==> config.mk <==
export PLATFORM = ihp-sg13g2
export DESIGN_NAME = axis_pixel_packer
export DESIGN_NICKNAME = d
export VERILOG_FILES = /design/src/rtl/axis_pixel_packer.sv
export SDC_FILE = /design/constraint.sdc
export NUM_CORES = 1
export LEC_CHECK = 0
export BUFFER_PORTS_ARGS = -buffer_cell sg13g2_buf_2
export CORE_MARGIN = 22
export CORE_UTILIZATION = 57
export DETAILED_ROUTE_END_ITERATION = 10
export GPL_TIMING_DRIVEN = 0
export PLACE_DENSITY_LB_ADDON = 0.2
export SLEW_MARGIN = 20
export SYNTH_ARGS = -nofsm -noshare
export SYNTH_HDL_FRONTEND = slang
export SYNTH_SLANG_ARGS = --single-unit
==> constraint.sdc <==
create_clock -name aclk -period 1.55 [get_ports aclk]
set_clock_uncertainty 0.2 [all_clocks]
set_input_delay 0.31 -clock aclk [delete_from_list [all_inputs] [get_ports aclk]]
set_output_delay 0.31 -clock aclk [all_outputs]
set_load 0.02 [all_outputs]
==> src/rtl/axis_pixel_packer.sv <==
// axis_pixel_packer: packs one-pixel AXI-Stream beats into PIXELS_PER_BEAT-pixel beats with tlast flush and tkeep mask
module axis_pixel_packer #(
    parameter int PIXEL_WIDTH     = 24,
    parameter int PIXELS_PER_BEAT = 4
) (
    input  logic                                     aclk,
    input  logic                                     areset,
    input  logic                                     s_axis_tvalid,
    output logic                                     s_axis_tready,
    input  logic [PIXEL_WIDTH-1:0]                   s_axis_tdata,
    input  logic                                     s_axis_tlast,
    input  logic                                     s_axis_tuser,
    output logic                                     m_axis_tvalid,
    input  logic                                     m_axis_tready,
    output logic [PIXEL_WIDTH*PIXELS_PER_BEAT-1:0]   m_axis_tdata,
    output logic [PIXEL_WIDTH*PIXELS_PER_BEAT/8-1:0] m_axis_tkeep,
    output logic                                     m_axis_tlast,
    output logic                                     m_axis_tuser,
    output logic                                     frame_err
);
    localparam int OUT_WIDTH  = PIXEL_WIDTH * PIXELS_PER_BEAT;
    localparam int KEEP_WIDTH = OUT_WIDTH / 8;
    localparam int BPP        = PIXEL_WIDTH / 8;
    localparam int SW         = $clog2(PIXELS_PER_BEAT);
    logic [SW-1:0]         slot;
    logic [OUT_WIDTH-1:0]  acc;
    logic                  acc_user;
    logic                  accept;
    logic                  done;
    logic [OUT_WIDTH-1:0]  merged;
    logic [KEEP_WIDTH-1:0] keep;
    assign s_axis_tready = !areset && (!m_axis_tvalid || m_axis_tready);
    assign accept        = s_axis_tvalid && s_axis_tready;
    assign done          = s_axis_tlast || slot == SW'(PIXELS_PER_BEAT - 1);
    // slots above the current one are still zero because the accumulator is cleared on every completion
    assign merged        = acc | (OUT_WIDTH'(s_axis_tdata) << (int'(slot) * PIXEL_WIDTH));
    assign keep          = {KEEP_WIDTH{1'b1}} >> (KEEP_WIDTH - (int'(slot) + 1) * BPP);
    always_ff @(posedge aclk) begin
        if (areset) begin
            slot          <= '0;
            acc           <= '0;
            acc_user      <= 1'b0;
            m_axis_tvalid <= 1'b0;
            m_axis_tdata  <= '0;
            m_axis_tkeep  <= '0;
            m_axis_tlast  <= 1'b0;
            m_axis_tuser  <= 1'b0;
            frame_err     <= 1'b0;
        end else begin
            if (m_axis_tready)
                m_axis_tvalid <= 1'b0;
            if (accept) begin
                if (s_axis_tuser && slot != '0)
                    frame_err <= 1'b1;
                if (done) begin
                    m_axis_tvalid <= 1'b1;
                    m_axis_tdata  <= merged;
                    m_axis_tkeep  <= keep;
                    m_axis_tlast  <= s_axis_tlast;
                    m_axis_tuser  <= acc_user | s_axis_tuser;
                    acc           <= '0;
                    acc_user      <= 1'b0;
                    slot          <= '0;
                end else begin
                    acc           <= merged;
                    acc_user      <= acc_user | s_axis_tuser;
                    slot          <= slot + 1'b1;
                end
            end
        end
    end
endmodule

==> results of run 1 <==
worst paths after layout:
check                                           from                            end  slack [ns]  depth (start not counted)
worst min register to register  acc[80]$_SDFFE_PP0P_           acc[80]$_SDFFE_PP0P_        0.07                          1
worst max-delay path            slot[1]$_SDFFE_PP0P_  m_axis_tdata[73]$_SDFFE_PP0P_        0.02                         10
worst min-delay path                    s_axis_tlast      m_axis_tlast$_SDFFE_PP0P_        0.03                          3
worst max register to register  slot[1]$_SDFFE_PP0P_  m_axis_tdata[73]$_SDFFE_PP0P_        0.02                         10
cells in the final DEF, fill, tap and decap left out:
master | synthesis | final
a21o_1 | 1 | 1
a21oi_1 | 133 | 133
a21oi_2 | 40 | 40
a221oi_1 | 1 | 1
a22oi_1 | 2 | 2
and2_1 | 121 | 121
and3_2 | 0 | 1
buf_1 | 50 | 72
buf_16 | 0 | 32
buf_2 | 24 | 157
buf_4 | 14 | 16
buf_8 | 10 | 46
dfrbpq_1 | 203 | 202
dfrbpq_2 | 0 | 1
inv_1 | 6 | 6
mux2_1 | 2 | 2
nand2_1 | 3 | 3
nand2b_1 | 4 | 4
nand3_1 | 2 | 2
nand3b_1 | 1 | 1
nor2_1 | 136 | 135
nor2_2 | 42 | 43
nor2b_1 | 4 | 4
nor3_1 | 99 | 83
nor3_2 | 1 | 17
nor4_2 | 2 | 2
o21ai_1 | 1 | 1
or2_1 | 1 | 1
tiehi | 1 | 203
worst register-to-register path: stages, from the launching register on:
cell      delay, ns
dfrbpq_2       0.19
buf_8          0.09
a21o_1         0.11
and3_2         0.17
buf_8          0.10
buf_8          0.07
buf_8          0.09
buf_8          0.08
buf_8          0.08
nor2_1         0.05
nor3_1         0.14
through the flow:
step | hold slack (ns) | std cells | utilization | power (mW)
global route | 0.005825 | 1332 | 0.7720 | 12.98
finish | 0.03041 | 1332 | 0.7720 | 12.68
floorplan | 0.05439 | 1107 | - | 7.896
global placement | 0.06333 | 1225 | 0.6748 | 8.134
detailed placement | 0.06442 | 1284 | 0.6899 | 8.186
CTS | 0.006334 | 1323 | 0.7589 | 12.65
state kept, by name, summed over array words and instances, names as in the netlist:
| signal | flops |
|---|---|
| acc_user | 1 |
| m_axis_tdata | 96 |
| m_axis_tkeep | 4 |
| slot | 2 |
| m_axis_tvalid | 1 |
| m_axis_tlast | 1 |
| frame_err | 1 |
| m_axis_tuser | 1 |
| acc | 96 |
cells in the mapped netlist:
| library cell | n | area share |
|---|---|---|
| nor3_1 | 99 | 0.054 |
| and3_1 | 1 | 0.00077 |
| a21oi_2 | 40 | 0.035 |
| or2_1 | 1 | 0.00055 |
| nand2_1 | 3 | 0.0013 |
| dfrbpq_1 | 203 | 0.60 |
| tiehi | 1 | 0.00044 |
| a22oi_1 | 2 | 0.0013 |
| nand2b_1 | 4 | 0.0022 |
| a221oi_1 | 1 | 0.00088 |
| buf_8 | 10 | 0.014 |
| o21ai_1 | 1 | 0.00055 |
| buf_4 | 14 | 0.012 |
| and2_1 | 121 | 0.066 |
| mux2_1 | 2 | 0.0022 |
| nor3_2 | 1 | 0.00099 |
| buf_1 | 50 | 0.022 |
| nand3_1 | 2 | 0.0011 |
| nor2b_1 | 4 | 0.0022 |
| a21oi_1 | 133 | 0.073 |
| inv_1 | 6 | 0.0020 |
| buf_2 | 24 | 0.013 |
| nor2_2 | 42 | 0.028 |
| nand3b_1 | 1 | 0.00077 |
| a21o_1 | 1 | 0.00077 |
| nor4_2 | 2 | 0.0026 |
| nor2_1 | 136 | 0.060 |
power by group through the flow:
stage	clock network (mW)	registers (mW)	logic [mW]
floorplan	0	7.48	0.418
global placement	0	7.41	0.725
detailed placement	0	7.42	0.770
CTS	4.46	7.36	0.834
global route	4.64	7.37	0.964
finish	4.44	7.36	0.886
what timing repair did:
action	CTS	global route
gates resized for setup	86	48
setup endpoints to repair	187	145
setup buffers	6	9
pin swaps	4	2
cell type report:
class,count,area share
multi-input combinational,597,0.2589
inverter,6,0.001497
tie,203,0.06753
buffer,97,0.05240
timing repair buffer,192,0.09805
clock buffer,34,0.06570
sequential,203,0.4559
layer usage:
metal	GRT usage	part of all wire	wire length, microns	vias to the layer above
Metal1	-	-	-	3792
Metal2	0.2675	0.54	19930	3365
Metal3	0.1614	0.43	15820	183
Metal4	0.003031	0.032	1190	6
Metal5	0	0.0018	68	-
cells by family after synthesis:
logic type	after synthesis
simple gates	417
flops	203
compound gates	178
buf+inv	104
mux	2
other cells	1
==> summary.txt, run 1 <==
Status
  – Status: completed

Detailed routing
  – Drt wl/cell: 27.78 microns
  – Routed WL: 37010 microns
  – Via density: 5.515
  – Starting DRT DRC Count: 364
  – # DRC: 0
  – TritonRoute pass-1 iters: 5
  – Vias post-DR: 7346
  – Antenna Nets Post-Route: 0

Power
  – NetSw: 2.095 mW
  – Clock group share of total power: 0.350
  – VDD IR max: 0.01427 V
  – Internal power: 10.59 mW
  – Leakage power: 575.1 nW
  – Sw frac: 0.1652
  – Sequential power share: 0.580
  – Power share of the combinational group: 0.070
  – PD cells: 581.3 nW/um^2

Setup path
  – Buf/Inv on CP: 6
  – Max incr delay on CP: 0.19 ns
  – Critical Path RT: 1.49 ns
  – Cells along the critical path: buf_8 -> a21o_1 -> and3_2 -> buf_8 -> buf_8 -> buf_8 -> buf_8 -> buf_8 -> nor2_1 -> nor3_1
  – Kind of critical path: reg2reg
  – CP max-delay cell: dfrbpq_2
  – CP endpoint kind: flip-flop
  – CP top delay family: buffers and inverters
  – Max Fanout on Critical Path: 8
  – Most used cell, CP: buf_8
  – Worst EP arrival: 1.47 ns
  – Critical path launch point type: flip-flop

Layout
  – Final-layout fill cell count: 1162
  – Area Overhead vs Synth: 31.96%
  – Ant. Diodes: 0
  – Final net count: 1361
  – Fraction of layout cells with a size suffix above 1: 0.2665
  – Sequential cell area: 9947 sq um
  – Multi-input gate area: 5648 sq um
  – Final instance area: 21820 sq um

Floorplan
  – Ports: 143
  – Die area: 45930 sq um
  – Die height: 214.3 microns
  – Initial Util: 0.5850
  – Well Taps: 0
  – Core Region: 28260 sq um
  – Die X: 214.3 microns
  – FP Rows: 44

Min path
  – Min-delay worst type: in2reg

STA
  – Pins over their fanout limit: 0
  – Final Hold Vio Count: 0
  – Final setup TNS: 0 ns
  – Max_slew headroom: 0.8808
  – Period Utilization, post-route: 0.9885
  – Worst setup margin: 0.01782 ns
  – Actual slew at the worst max-slew pin: 0.2990 ns
  – Post-layout min period: 1.532 ns
  – Max Slew Vio Count: 0
  – # setup viols final: 0
  – Highest clock rate: 652.7 MHz

GRT
  – Total track usage: 0.1049
  – First-pass GRT wire length: 54370 microns
  – Vias in the first global route: 7391
  – Gr ovfl total: 0
  – Initial antenna violation count: 0
  – Largest net degree at the start of global routing: 9

Flow run
  – MaxCap Viol Count: 0

Yosys
  – Sequential fraction of the synthesis area: 0.6015
  – Yosys reg bits: 203
  – Post-synthesis mux area share: 0.002195
  – Distinct cells, synth: 27
  – Simple-gate area share of the yosys netlist: 0.2206
  – Mapped Area: 16530 sq um
  – Largest family of logic cells by synthesized area: simple AND/OR/NAND/NOR gates
  – Synth Warn #: 1
  – Cells after Synth: 905
  – XOR/XNOR Fraction of Synth Area: 0
  – Mean Syn Cell Area: 18.27 sq um
  – Compound-Gate Fraction of Synth Area: 0.1116

CTS
  – Clock Path Buffers: 3
  – H-tree depth: 2
  – Hold_buf cts: 0
  – Skew-Pair Late Insertion Delay: 0.30 ns
  – Clock root cell: buf_8
  – Num CTS Buffers: 31
  – CTS Sinks: 203
  – TritonCTS clock tree: built
  – CTS clk-pin slew, worst paths: 0.03 ns

Placement
  – Final Wtd Congestion: 0.5577
  – Placed Area: 19500 sq um
  – Post-Place Worst Slack: -0.6217 ns
  – Port-buffer cells: 118
  – HPWL Detailed: 28340 microns
Note: power is estimated with default switching activity, not from simulation.
==> run 2, diff against run 1 <==
- ABC_AREA: unset -> 1
- SETUP_SLACK_MARGIN: unset -> 0.02
==> run 2 against run 1 <==
Against the previous run:
- die area is 5.2% higher
- worst hold slack better by 0.012 ns
- sequential power hardly changed
- critical endpoint is now acc[88]$_SDFFE_PP0P_
==> summary.txt, run 2 <==
Status
  – Status: completed

Yosys
  – Mean Syn Cell Area: 16.41 sq um
  – Commonest cells in the netlist: nor2_1 (221), nand2_1 (205), dfrbpq_1 (203), nor2b_1 (105)
  – Cells after Synth: 1073
  – Synth area leader: dfrbpq_1
  – Yosys top cell area share: 0.5648
  – Ys flop type: dfrbpq_1
  – Synth Warn #: 1
  – Sequential fraction of the synthesis area: 0.5648
  – Distinct cells, synth: 20
  – Synth area leaders: dfrbpq_1 (56%), nor2_1 (9.1%), nand2_1 (8.4%)
  – Count leader, synth: nor2_1
  – Mapped Area: 17610 sq um
  – Yosys reg bits: 203

Power
  – VDD IR max: 0.01214 V
  – Internal power: 10.72 mW
  – PD cells: 570.3 nW/um^2
  – Power Total: 12.89 mW
  – Sequential power share: 0.572
  – Power share of the combinational group: 0.082
  – NetSw: 2.166 mW
  – Leakage power: 655.1 nW
  – Clock group share of total power: 0.346
  – Sw frac: 0.1681

STA
  – RSZ-0062 raised after global routing: false
  – Max_slew headroom: 0.8754
  – Actual slew at the worst max-slew pin: 0.3124 ns
  – Hold slack: 0.04234 ns
  – Max Slew Vio Count: 0
  – Period Utilization, post-route: 0.9614
  – Highest clock rate: 671.1 MHz
  – # setup viols final: 0
  – Post-layout min period: 1.490 ns
  – Final Hold Vio Count: 0
  – Pins over their fanout limit: 0

Floorplan
  – FP Rows: 46
  – Core Region: 30550 sq um
  – Die area: 48290 sq um
  – Well Taps: 0
  – Die height: 219.8 microns
  – Ports: 143
  – Initial Util: 0.5764
  – Die X: 219.8 microns

Setup path
  – Max Fanout on Critical Path: 8
  – Critical path launch point type: flip-flop
  – Kind of critical path: reg2reg
  – Worst EP arrival: 1.48 ns
  – CP endpoint kind: flip-flop
  – Critical Path RT: 1.54 ns

Detailed routing
  – Drt wl/cell: 24.77 microns
  – Antenna Nets Post-Route: 0
  – Via density: 5.091
  – TritonRoute pass-1 iters: 4
  – Vias post-DR: 7713
  – Starting DRT DRC Count: 450
  – # DRC: 0
  – Routed WL: 37530 microns

Layout
  – Commonest non-fill, non-tap cell in the layout: nor2_1
  – Area Overhead vs Synth: 28.33%
  – Most frequent cells in the layout: nor2_1 (221), nand2_1 (204), tiehi (203)
  – Ant. Diodes: 0
  – Final Core Density: 0.7397
  – Biggest regs: acc: 96 flops, m_axis_tdata: 96 flops, m_axis_tkeep: 4 flops
  – Final net count: 1544
  – Fraction of layout cells with a size suffix above 1: 0.2000

GRT
  – First-pass GRT wire length: 55600 microns
  – Gr ovfl total: 0
  – Vias in the first global route: 7894
  – Total track usage: 0.1022
  – Initial antenna violation count: 0
  – Largest net degree at the start of global routing: 11

CTS
  – Clock root cell: buf_8
  – CTS Sinks: 203
  – H-tree depth: 2
  – Clock Path Buffers: 3
  – Num CTS Buffers: 31
  – TritonCTS clock tree: built
  – Skew-Pair Late Insertion Delay: 0.30 ns
  – CTS clk-pin slew, worst paths: 0.03 ns

Placement
  – Port-buffer cells: 141
  – HPWL Detailed: 29130 microns
  – Final Wtd Congestion: 0.5224

Min path
  – Min-delay worst type: in2reg

Flow run
  – MaxCap Viol Count: 0
run 2: critical path, stage by stage, from the launching register on:
cell	delay, ns
dfrbpq_2	0.19
inv_1	0.05
nor2_2	0.04
nor3_2	0.12
buf_8	0.11
nand2_2	0.06
buf_8	0.10
nand2_2	0.04
buf_8	0.11
buf_16	0.08
buf_8	0.09
buf_16	0.08
buf_8	0.08
nor2b_2	0.03
run 2: per-layer routing:
| layer | wire length [microns] | global-route usage | part of all wire | vias up |
|---|---|---|---|---|
| Metal5 | 36 | 0 | 0.00096 | - |
| Metal4 | 1308 | 0.001932 | 0.035 | 4 |
| Metal3 | 15770 | 0.1548 | 0.42 | 125 |
| Metal2 | 20420 | 0.2649 | 0.54 | 3443 |
| Metal1 | - | - | - | 4141 |
run 2: cell families (layout without fill, tap and decap cells):
family	after synthesis	count (layout)	synth area share
AND/OR/NAND/NOR	662	662	0.3023
buffers and inverters	105	345	0.07996
flip-flops	203	203	0.5648
AO/OA/AOI/OAI	102	102	0.05255
other	1	203	0.0004122
run 2: metrics by stage:
step | cells | instance area [sq um] | TNS, ns | setup slack, ns
2_1_floorplan | 1275 | 19070 | 0 | 0.2200
3_3_place_gp | 1416 | 20350 | 0 | 0.06373
3_5_place_dp | 1474 | 20770 | -61.99 | -0.5550
4_1_cts | 1513 | 22460 | 0 | 0.008614
5_1_grt | 1515 | 22600 | 0 | 0.003926
6_report | 1515 | 22600 | 0 | 0.05986
run 2: path summary, 6_finish.rpt:
check                      startpoint                     to  slack [ns]  cells past startpoint
min reg2reg      acc[89]$_SDFFE_PP0P_   acc[89]$_SDFFE_PP0P_        0.08                      1
min                      s_axis_tuser  acc_user$_SDFFE_PP0P_        0.04                      3
max reg2reg  m_axis_tvalid$_SDFF_PP0_   acc[88]$_SDFFE_PP0P_        0.06                     13
max          m_axis_tvalid$_SDFF_PP0_   acc[88]$_SDFFE_PP0P_        0.06                     13
run 2: repair_timing:
action                     in CTS  in global routing
setup endpoints to repair     145                161
hold buffers                    2                  0
pin swaps                       1                  1
hold endpoints to repair        4                  0
setup buffers                   3                  1
gates resized for setup        41                 30
run 2: area by class of cell:
| type | count | area [sq um] |
|---|---|---|
| Buffer | 73 | 1237 |
| Clock buffer | 34 | 1433 |
| Multi-Input combinational cell | 764 | 6292 |
| Fill cell | 1387 | 7951 |
| Sequential cell | 203 | 9947 |
| Tie cell | 203 | 1473 |
| Inverter | 32 | 179.6 |
| Timing Repair Buffer | 206 | 2034 |
run 2: power by group through the flow:
| stage | clock network [mW] | logic [mW] | registers (mW) |
|---|---|---|---|
| global placement | 0 | 0.946 | 7.42 |
| detailed placement | 0 | 0.991 | 7.42 |
| global route | 4.66 | 1.16 | 7.37 |
| CTS | 4.47 | 1.03 | 7.37 |
| finish | 4.46 | 1.06 | 7.36 |
| floorplan | 0 | 0.583 | 7.49 |
==> run 3, diff against run 2 <==
- CORE_MARGIN: 22 -> 24
==> run 3 against run 2 <==
Against the previous run:
- worst hold slack improved by 0.028 ns
- wire length is 0.32% higher
- register-to-register slack got worse by 0.03 ns
- power about the same
- flip-flop and latch count is the same
- global-route usage is 0.52 points lower
- sequential share of layout area is 0.064 points lower
- maximum frequency decreased by 2.1%
- via count grew 0.67%
- critical path depth shrank 4
==> summary.txt, run 3 (same netlist as run 2, synthesis figures left out) <==
Status
  – Status: completed

STA
  – Max_slew headroom: 0.8596
  – Highest clock rate: 657.2 MHz
  – Hold slack: 0.07039 ns
  – RSZ-0062 raised after global routing: true
  – Pins over their fanout limit: 0
  – Post-layout min period: 1.522 ns
  – Actual slew at the worst max-slew pin: 0.3520 ns
  – Final Hold Vio Count: 0
  – # setup viols final: 0
  – Max Slew Vio Count: 0
  – Final setup TNS: 0 ns
  – Period Utilization, post-route: 0.9816

Detailed routing
  – Via density: 5.112
  – Metal2 Wirelength: 20170 microns
  – Vias post-DR: 7765
  – TritonRoute pass-1 iters: 5
  – Metal4 wire length: 1293 microns
  – Antenna Nets Post-Route: 0
  – Drt wl/cell: 24.78 microns
  – # DRC: 0
  – Metal3 WL: 16190 microns
  – Routed WL: 37650 microns
  – Starting DRT DRC Count: 451

Placement
  – Port-buffer cells: 141
  – HPWL Detailed: 29250 microns
  – Placed Cells: 1475
  – Final Wtd Congestion: 0.5177

CTS
  – Clock root cell: buf_8
  – Skew-Pair Late Insertion Delay: 0.30 ns
  – Clock Path Buffers: 3
  – H-tree depth: 2
  – CTS Sinks: 203
  – Num CTS Buffers: 31
  – CTS clk-pin slew, worst paths: 0.03 ns
  – TritonCTS clock tree: built

Power
  – NetSw: 2.157 mW
  – Leakage power: 606.5 nW
  – VDD IR max: 0.01476 V
  – PD cells: 569.0 nW/um^2
  – Power share of the combinational group: 0.082
  – Sequential power share: 0.572
  – Clock group share of total power: 0.346
  – Sw frac: 0.1676
  – Internal power: 10.72 mW

Setup path
  – Critical path launch point type: flip-flop
  – CP top delay family: buffers and inverters
  – Worst EP arrival: 1.49 ns
  – Buf/Inv on CP: 5
  – Most used cell, CP: buf_1
  – CP endpoint kind: flip-flop
  – Critical Path RT: 1.52 ns
  – Max incr delay on CP: 0.23 ns
  – Max Fanout on Critical Path: 8
  – CP max-delay cell: buf_1
  – Kind of critical path: reg2reg
  – Cells along the critical path: inv_1 -> nor2_2 -> nor3_2 -> buf_8 -> buf_1 -> buf_1 -> buf_1 -> a21oi_1 -> nor2_1

Floorplan
  – Core Region: 29880 sq um
  – Initial Util: 0.5893
  – Die area: 50070 sq um
  – Well Taps: 0
  – Ports: 143
  – Die height: 223.8 microns
  – Die X: 223.8 microns
  – FP Rows: 45

GRT
  – Initial antenna violation count: 0
  – Total track usage: 0.09697
  – Largest net degree at the start of global routing: 9
  – Gr ovfl total: 0
  – First-pass GRT wire length: 55650 microns
  – Vias in the first global route: 7993

Layout
  – Most frequent cells in the layout: nor2_1 (221), nand2_1 (204), tiehi (203)
  – Fraction of layout cells with a size suffix above 1: 0.1903
  – Area Overhead vs Synth: 28.51%
  – Biggest regs: acc: 96 flops, m_axis_tdata: 96 flops, m_axis_tkeep: 4 flops
  – Final-layout fill cell count: 1344
  – Commonest non-fill, non-tap cell in the layout: nor2_1
  – Non-filler cells, final: 1519
  – Final Core Density: 0.7573
  – Ant. Diodes: 0
  – Final net count: 1548

Flow run
  – MaxCap Viol Count: 0

Min path
  – Min-delay worst type: in2reg
run 3: cell count changes in the layout (fill, tap and decap cells not counted), sizes merged:
| cell | delta |
|---|---|
| buf | +4 |
run 3: power by group through the flow:
| stage | logic, mW | registers [mW] | clock network, mW |
|---|---|---|---|
| final | 1.06 | 7.37 | 4.45 |
| after global routing | 1.16 | 7.38 | 4.64 |
| after CTS | 1.02 | 7.37 | 4.47 |
| after detailed placement | 0.995 | 7.42 | 0 |
| after global placement | 0.947 | 7.42 | 0 |
| after floorplan | 0.583 | 7.49 | 0 |
run 3: layer usage:
layer	GRT usage	share of wire
Metal2	0.2447	0.54
Metal3	0.1489	0.43
Metal4	0.005185	0.034
Metal5	0	0
run 3: worst reg2reg max path: cells and delay by family, from the launching register on:
kind            cells  stage delay (ns)
flops               1             0.18
compound gates      1             0.12
simple gates        3             0.26
buf+inv             5             0.63
run 3: final timing paths:
kind | start | to | slack (ns) | cells past startpoint
worst max-delay path | m_axis_tvalid$_SDFF_PP0_ | acc[36]$_SDFFE_PP0P_ | 0.03 | 9
worst min-delay path | s_axis_tuser | acc_user$_SDFFE_PP0P_ | 0.07 | 3
worst min register to register | acc[95]$_SDFFE_PP0P_ | acc[95]$_SDFFE_PP0P_ | 0.08 | 1
worst max register to register | m_axis_tvalid$_SDFF_PP0_ | acc[36]$_SDFFE_PP0P_ | 0.03 | 9
run 3: per-stage QoR:
stage	power (mW)	instance area, sq um	setup WS, ns
finish	12.87	22630	0.02848
detailed placement	8.419	20780	-0.5625
global placement	8.364	20350	0.09652
global route	13.18	22630	-0.04612
floorplan	8.069	19070	0.2200
CTS	12.85	22350	0.02295
run 3: cell type report:
type                       instances  area, sq um  share of cell area
sequential                       203         9947              0.4395
multi-input combinational        764         6274              0.2773
timing repair buffer             210         2019             0.08924
tie                              203         1473             0.06511
clock buffer                      34         1433             0.06334
buffer                            73         1303             0.05757
inverter                          32        179.6            0.007938
run 3: timing repair:
action                     CTS  global route
setup endpoints to repair  136           111
setup buffers                0             8
hold endpoints to repair     4             0
gates resized for setup     28            33
pin swaps                    0             2
hold buffers                 2             0
